--- config.mk ---
export PLATFORM = ihp-sg13g2
export DESIGN_NAME = bitwise_logic_pipe
export DESIGN_NICKNAME = d
export VERILOG_FILES = /design/src/rtl/bitwise_logic_pipe.sv
export SDC_FILE = /design/constraint.sdc
export NUM_CORES = 1
export LEC_CHECK = 0
export BUFFER_PORTS_ARGS = -buffer_cell sg13g2_buf_2
export CAP_MARGIN = 20
export CORE_MARGIN = 20
export CORE_UTILIZATION = 45
export CTS_BUF_LIST = sg13g2_buf_8 sg13g2_buf_16
export DETAILED_ROUTE_END_ITERATION = 10
export SYNTH_ARGS = -nofsm -noshare
export SYNTH_HDL_FRONTEND = slang
export SYNTH_SLANG_ARGS = --single-unit
export TNS_END_PERCENT = 50
--- constraint.sdc ---
create_clock -name clock -period 6.7 [get_ports clock]
set_input_delay 1.005 -clock clock [delete_from_list [all_inputs] [get_ports clock]]
set_output_delay 1.005 -clock clock [all_outputs]
set_load 0.005 [all_outputs]
--- src/rtl/bitwise_logic_pipe.sv ---
// Two-stage pipelined bitwise logic unit with a valid/ready handshake, zero flag,
// popcount and a passthrough tag. Holds at most two bundles, one per stage.
module bitwise_logic_pipe #(
    parameter int WIDTH = 32,
    parameter int TAG_W = 5,
    localparam int CW = $clog2(WIDTH + 1)
) (
    input  logic             clock,
    input  logic             reset,
    input  logic             in_valid,
    output logic             in_ready,
    input  logic [WIDTH-1:0] in_a,
    input  logic [WIDTH-1:0] in_b,
    input  logic [2:0]       in_op,
    input  logic [TAG_W-1:0] in_tag,
    output logic             out_valid,
    input  logic             out_ready,
    output logic [WIDTH-1:0] out_data,
    output logic             out_zero,
    output logic [CW-1:0]    out_ones,
    output logic [TAG_W-1:0] out_tag
);

    typedef enum logic [2:0] {
        OP_NOT_B = 3'b000,
        OP_AND   = 3'b001,
        OP_OR    = 3'b010,
        OP_XOR   = 3'b011,
        OP_NAND  = 3'b100,
        OP_NOR   = 3'b101,
        OP_XNOR  = 3'b110,
        OP_ANDN  = 3'b111
    } op_e;

    function automatic logic op_bit(input logic [2:0] op, input logic a, input logic b);
        logic r;
        case (op_e'(op))
            OP_NOT_B: r = ~b;
            OP_AND:   r = a & b;
            OP_OR:    r = a | b;
            OP_XOR:   r = a ^ b;
            OP_NAND:  r = ~(a & b);
            OP_NOR:   r = ~(a | b);
            OP_XNOR:  r = ~(a ^ b);
            default:  r = a & ~b;
        endcase
        return r;
    endfunction

    // Stage 1 state
    logic             s1_valid_reg;
    logic [WIDTH-1:0] s1_a_reg;
    logic [WIDTH-1:0] s1_b_reg;
    logic [2:0]       s1_op_reg;
    logic [TAG_W-1:0] s1_tag_reg;

    // Stage 2 state (drives the outputs directly)
    logic             out_valid_reg;
    logic [WIDTH-1:0] out_data_reg;
    logic             out_zero_reg;
    logic [CW-1:0]    out_ones_reg;
    logic [TAG_W-1:0] out_tag_reg;

    logic [WIDTH-1:0] result_next;
    logic [CW-1:0]    ones_next;
    logic             zero_next;

    logic s2_adv;
    logic s1_adv;
    logic in_xfer;
    logic s2_load;

    // A stage may advance when it is empty or its contents leave this cycle.
    assign s2_adv  = ~out_valid_reg | out_ready;
    assign s1_adv  = ~s1_valid_reg | s2_adv;
    assign in_ready = s1_adv & ~reset;
    assign in_xfer = in_valid & in_ready;
    assign s2_load = s1_valid_reg & s2_adv;

    genvar gi;
    generate
        for (gi = 0; gi < WIDTH; gi++) begin : g_bit
            assign result_next[gi] = op_bit(s1_op_reg, s1_a_reg[gi], s1_b_reg[gi]);
        end
    endgenerate

    always_comb begin
        ones_next = '0;
        for (int i = 0; i < WIDTH; i++) begin
            ones_next = ones_next + CW'(result_next[i]);
        end
    end

    assign zero_next = ~|result_next;

    // Operand registers carry no valid meaning of their own, so they skip reset.
    always_ff @(posedge clock) begin
        if (in_xfer) begin
            s1_a_reg   <= in_a;
            s1_b_reg   <= in_b;
            s1_op_reg  <= in_op;
            s1_tag_reg <= in_tag;
        end
    end

    always_ff @(posedge clock) begin
        if (reset) begin
            s1_valid_reg  <= 1'b0;
            out_valid_reg <= 1'b0;
            out_data_reg  <= '0;
            out_zero_reg  <= 1'b0;
            out_ones_reg  <= '0;
            out_tag_reg   <= '0;
        end else begin
            if (s1_adv) begin
                s1_valid_reg <= in_valid;
            end
            if (s2_adv) begin
                out_valid_reg <= s1_valid_reg;
            end
            if (s2_load) begin
                out_data_reg <= result_next;
                out_zero_reg <= zero_next;
                out_ones_reg <= ones_next;
                out_tag_reg  <= s1_tag_reg;
            end
        end
    end

    assign out_valid = out_valid_reg;
    assign out_data  = out_data_reg;
    assign out_zero  = out_zero_reg;
    assign out_ones  = out_ones_reg;
    assign out_tag   = out_tag_reg;

endmodule
==> results of run 1 <==
==> cell usage in the layout, fill, tap and decap left out, drive strengths merged, types with 17 or more instances in the layout <==
cell type / count
nor2: 106
and2: 25
mux2: 97
nor3: 51
tiehi: 118
nor4: 17
a21oi: 78
o21ai: 86
inv: 51
a21o: 24
xnor2: 25
nand2: 68
a221oi: 22
dfrbpq: 118
buf: 254
nand3b: 26
nor2b: 28
nand2b: 82
a22oi: 36
==> path summary, 6_finish.rpt <==
| check | slack, ns | startpoint | endpoint | cells after the start |
|---|---|---|---|---|
| worst max register to register | 2.87 | s1_op_reg[2] | out_ones[2] | 22 |
| worst min-delay path | 0.29 | out_ones[3] | out_ones[3] | 2 |
| worst min register to register | 0.29 | out_ones[3] | out_ones[3] | 2 |
| worst max-delay path | 2.87 | s1_op_reg[2] | out_ones[2] | 22 |
==> logic make-up after synthesis <==
| group | after synthesis | synth area share |
|---|---|---|
| AOI/OAI and AO/OA | 246 | 0.153 |
| and+or+nand+nor | 481 | 0.276 |
| xor gates and xnor gates | 39 | 0.0345 |
| other | 1 | 0.000442 |
| muxes | 97 | 0.107 |
| DFF | 118 | 0.352 |
| buffers and inverters | 128 | 0.0754 |
==> where the power goes <==
group          internal (mW)  switching (mW)
combinational           1.18            1.22
sequential              1.08          0.0612
clock                  0.711           0.292
total                   2.98            1.58
==> layout make-up <==
cell class,instances,share of cell area
clock buffers,49,0.0771
flip-flops and latches,118,0.296
clock inverters,10,0.00279
inverters,41,0.0116
multi-input cells,863,0.481
repair buffers,205,0.0875
tie cells,118,0.0439
==> worst max-delay path, cell delays in order (launching register included) <==
cell and delay [ns]:
dfrbpq_1 0.22, buf_1 0.16, buf_1 0.17, buf_1 0.17
buf_1 0.19, buf_1 0.16, nand2b_1 0.13, nor3_1 0.18
nor4_2 0.09, a221oi_1 0.31, or3_1 0.18, a22oi_1 0.12
o21ai_1 0.19, nand3_1 0.14, a22oi_1 0.16, o21ai_1 0.13
a21o_1 0.14, o21ai_1 0.21, o21ai_1 0.15, a21o_1 0.14
a221oi_1 0.16, xor2_1 0.14, a21oi_1 0.07
==> layer usage <==
layer,vias up,track usage,share of wire
Metal2,3713,0.215,0.54
Metal1,4424,-,-
Metal4,6,0.00154,0.025
Metal3,160,0.135,0.43
Metal5,-,0,0.0017
==> metrics.yaml, run 1 <==
row_count: 49
multiInputGateArea_um2: 9390
yosys.area.top_type: "dfrbpq_1"
cp_data_required_time_ns: 6.95
firstDrtPassIters: 4
first_iter_violations: 445
synthTopCellsByArea: "dfrbpq_1 35%, mux2_1 11%, o21ai_1 4.8%, nor2_1 4.7%, nand2b_1 4.3%"
hold_class: "reg2reg"
worstPathArrival_ns: 4.08
cts_buffers: 49
grt_max_degree: 17
die-width_um: 231
drive_gt1_frac: 0.142
n_fill_cell: 2007
grt.total_usage: 0.0856
grt_antenna_before_repair: 0
p_per_area_nw_per_um2: 233
dp_cells: 1345
cts_buffer_depth: 3
die-area_um2: 53400
cts_resized: 0
grt.overflow.total: 0
synth_common_cells: "118 x dfrbpq_1, 106 x nor2_1, 95 x mux2_1"
postPlaceCellArea_um2: 18000
failed_checks: "fanout limit"
grt_pass1_wl_um: 54300
drt-metal2-wl_um: 18800
routed_wl_um: 34700
yosys_warnings: 1
crit_type: "reg2reg"
rsz0062_at_grt: "no"
clock-sinks: 118
start_util: 0.465
final_cells: 1404
ioPinCount: 122
cts_root_buf: "buf_8"
worstPathMaxFanout: 8
min_period_over_period: 0.571
diodes: 0
vias: 8303
wl_per_cell_um: 24.7
ys_types: 39
utilization: 0.553
setup_viol: 0
clkTransAtPathRegs_ns: 0.02
antenna_left: 0
finalCriticalPeriod_ns: 3.83
drv_slew: 0
final-hold-violation-count: 0
cts_setup_buffers: 0
fmax_mhz: 261
final_nets: 1472
ir_worst_vdd_v: 0.00741
fin_tns_setup_ns: 0
p_leak_nw: 1100
end_kind: "flip-flop"
cap_violations: 0
syn-mean-instance-area_um2: 14.8
outcome: "complete, but fails checks"
area_growth_syn_to_layout_pct: 18.9
core-area_um2: 35300
cts_tree: "built"
ys_seq_elements: 118
route.metal3.wl_um: 14900
h-tree-depth: 5
yosysMostFrequentCell: "dfrbpq_1"
syn_inst: 1110
synth-seq-area-share: 0.352
clk_latency_ns: 0.37
syn_area_um2: 16400
regArea_um2: 5780
post-place-ws_ns: 2.99
wl_metal4_um: 879
finalWeightedCongestion: 0.529
finalPower_mw: 4.55
holdBufCountCts: 0
grt_pass1_vias: 8352
drc: 0
die_y_um: 231
relSlewSlack: 0.726
tightest_slew_ns: 0.686
port_buffers: 121
timing.final.ws_setup_ns: 2.87
holdWs_ns: 0.286
critPathLaunchType: "flip-flop"
drv_fanout: 1
fin_area_um2: 19500
finClkSkew_ns: 0.0108
via_per_inst: 5.91
synth_top_area_share: 0.352
ys.flop_type: "dfrbpq_1"
num_tap_cells: 0
hpwl_um: 27200
No activity file was read; power rests on OpenSTA's default activity.
==> inputs of run 2 (changes only) <==
--- a/config.mk
+++ b/config.mk
@@ -11,6 +11,7 @@
 export CORE_UTILIZATION = 45
 export CTS_BUF_LIST = sg13g2_buf_8 sg13g2_buf_16
 export DETAILED_ROUTE_END_ITERATION = 10
+export PLACE_DENSITY = 0.67
 export SYNTH_ARGS = -nofsm -noshare
 export SYNTH_HDL_FRONTEND = slang
 export SYNTH_SLANG_ARGS = --single-unit
==> constraint.sdc (replaced) <==
create_clock -name clock -period 3.5 [get_ports clock]
set_input_delay 0.525 -clock clock [delete_from_list [all_inputs] [get_ports clock]]
set_output_delay 0.525 -clock clock [all_outputs]
set_load 0.005 [all_outputs]
==> metrics.yaml, run 2 (synthesis results as in run 1) <==
first_iter_violations: 437  # was 445
finalPower_mw: 9.13  # was 4.55 mW
ioPinCount: 122  # unchanged
core-area_um2: 35300  # unchanged
setup_viol: 0  # unchanged
finalWeightedCongestion: 0.528  # was 0.529
drc: 0  # unchanged
h-tree-depth: 5  # unchanged
cts_tree: "built"  # unchanged
tightest_slew_ns: 0.492  # was 0.686 ns
hold_class: "reg2reg"  # unchanged
antenna_left: 0  # unchanged
fin_tns_setup_ns: 0  # unchanged
grt.total_usage: 0.0855  # was 0.0856
cp_data_required_time_ns: 3.75  # was 6.95 ns
worstPathMaxFanout: 8  # unchanged
mostFrequentLayoutCells: "138 x buf_2, 118 x dfrbpq_1, 118 x tiehi, 106 x nor2_1, 98 x buf_1"  # was 121 x buf_2, 118 x dfrbpq_1, 118 x tiehi, 106 x nor2_1, 95 x mux2_1
grt_pass1_wl_um: 54100  # was 54300 um
min_period_over_period: 0.943  # was 0.571
finalCriticalPeriod_ns: 3.30  # was 3.83 ns
p_leak_nw: 1090  # was 1100 nW
cap_violations: 0  # unchanged
row_count: 49  # unchanged
failed_checks: "fanout limit"  # unchanged
drt-metal2-wl_um: 18600  # was 18800 um
outcome: "complete, but fails checks"  # unchanged
ir_worst_vdd_v: 0.0266  # was 0.00741 V
finClkSkew_ns: 0.00734  # was 0.0108 ns
fin_area_um2: 19800  # was 19500 um^2
holdWs_ns: 0.286  # about the same
critPathLaunchType: "flip-flop"  # unchanged
clock-sinks: 118  # unchanged
grt_max_degree: 17  # unchanged
final_nets: 1505  # was 1472
port_buffers: 121  # unchanged
via_per_inst: 5.98  # was 5.91
cts_root_buf: "buf_8"  # unchanged
worstPathArrival_ns: 3.55  # was 4.08 ns
route.metal3.wl_um: 15400  # was 14900 um
firstDrtPassIters: 4  # unchanged
cts_buffers: 49  # unchanged
die_y_um: 231  # unchanged
drive_gt1_frac: 0.154  # was 0.142
cts_buffer_depth: 3  # unchanged
grt_antenna_before_repair: 0  # unchanged
layout_commonest_cell: "buf_2"  # unchanged
vias: 8591  # was 8303
clk_latency_ns: 0.37  # about the same
grt_pass1_vias: 8294  # was 8352
routed_wl_um: 35200  # was 34700 um
clkTransAtPathRegs_ns: 0.02  # about the same
postPlaceCellArea_um2: 18100  # was 18000 um^2
final-hold-violation-count: 0  # unchanged
crit_type: "reg2reg"  # unchanged
wl_per_cell_um: 24.5  # was 24.7 um
fmax_mhz: 303  # was 261 MHz
die-area_um2: 53400  # unchanged
rsz0062_at_grt: "yes"  # was no
area_growth_syn_to_layout_pct: 20.8  # was 18.9%
n_fill_cell: 1974  # was 2007
die-width_um: 231  # unchanged
drv_fanout: 1  # unchanged
wl_metal4_um: 1280  # was 879 um
end_kind: "flip-flop"  # unchanged
num_tap_cells: 0  # unchanged
hpwl_um: 27800  # was 27200 um
drv_slew: 0  # unchanged
diodes: 0  # unchanged
p_per_area_nw_per_um2: 460  # was 233 nW/um^2
start_util: 0.465  # unchanged
relSlewSlack: 0.804  # was 0.726
grt.overflow.total: 0  # unchanged
[run 2: cell types whose count changed in the layout (fill, tap and decap cells not counted), sizes merged]
cell and change:
buf +33
[run 2: critical path, stage by stage (launching register included)]
cell      delay, ns
dfrbpq_1       0.25
buf_2          0.16
buf_2          0.14
buf_1          0.14
nand3b_1       0.12
a21o_1         0.17
a221oi_1       0.29
o21ai_1        0.16
a22oi_1        0.17
o21ai_1        0.14
buf_1          0.10
a21oi_1        0.11
nor3_1         0.06
o21ai_1        0.17
xnor2_1        0.14
xor2_1         0.21
buf_2          0.14
nand2_1        0.07
nand2_1        0.05
and4_2         0.21
nor2b_1        0.12
o21ai_1        0.07
[run 2: power by group]
part           switching (mW)  internal, mW
logic                    2.52          2.50
registers               0.118          2.07
clock network           0.554          1.36
total                    3.19          5.93
[run 2: area by class of cell]
type                    instances  area (um^2)  share of cell area
clock inverters                10         54.4             0.00275
clock buffers                  49         1500              0.0759
repair buffers                238         2000               0.101
multi-input cells             863         9400               0.474
tie cells                     118          856              0.0432
inverters                      41          227              0.0114
flip-flops and latches        118         5780               0.292
[run 2: path summary, 6_finish.rpt]
path                start     endpoint  slack (ns)  cells after the start
max reg2reg  s1_op_reg[0]  out_ones[4]        0.20                     21
min           out_ones[3]  out_ones[3]        0.29                      2
max          s1_op_reg[0]  out_ones[4]        0.20                     21
min reg2reg   out_ones[3]  out_ones[3]        0.29                      2
[run 2: per-layer routing]
metal | vias up | track usage | share of wire
Metal1 | 4497 | - | -
Metal4 | 0 | 0.00146 | 0.036
Metal2 | 3864 | 0.213 | 0.53
Metal5 | - | 0 | 0
Metal3 | 230 | 0.136 | 0.44
[run 2: metrics by stage]
step	setup slack, ns	util	std cells
finish	0.201	0.562	1437
global route	-0.0299	0.562	1437
CTS	0.178	0.557	1421
detailed placement	0.175	0.513	1362
global placement	0.226	0.513	1362
floorplan	0.539	-	1227
[run 2: timing repair]
item / in CTS / in global routing
setup endpoints to repair: 0 / 5
hold buffers: 0 / 0
resized for setup: 0 / 4
setup buffers: 0 / 16
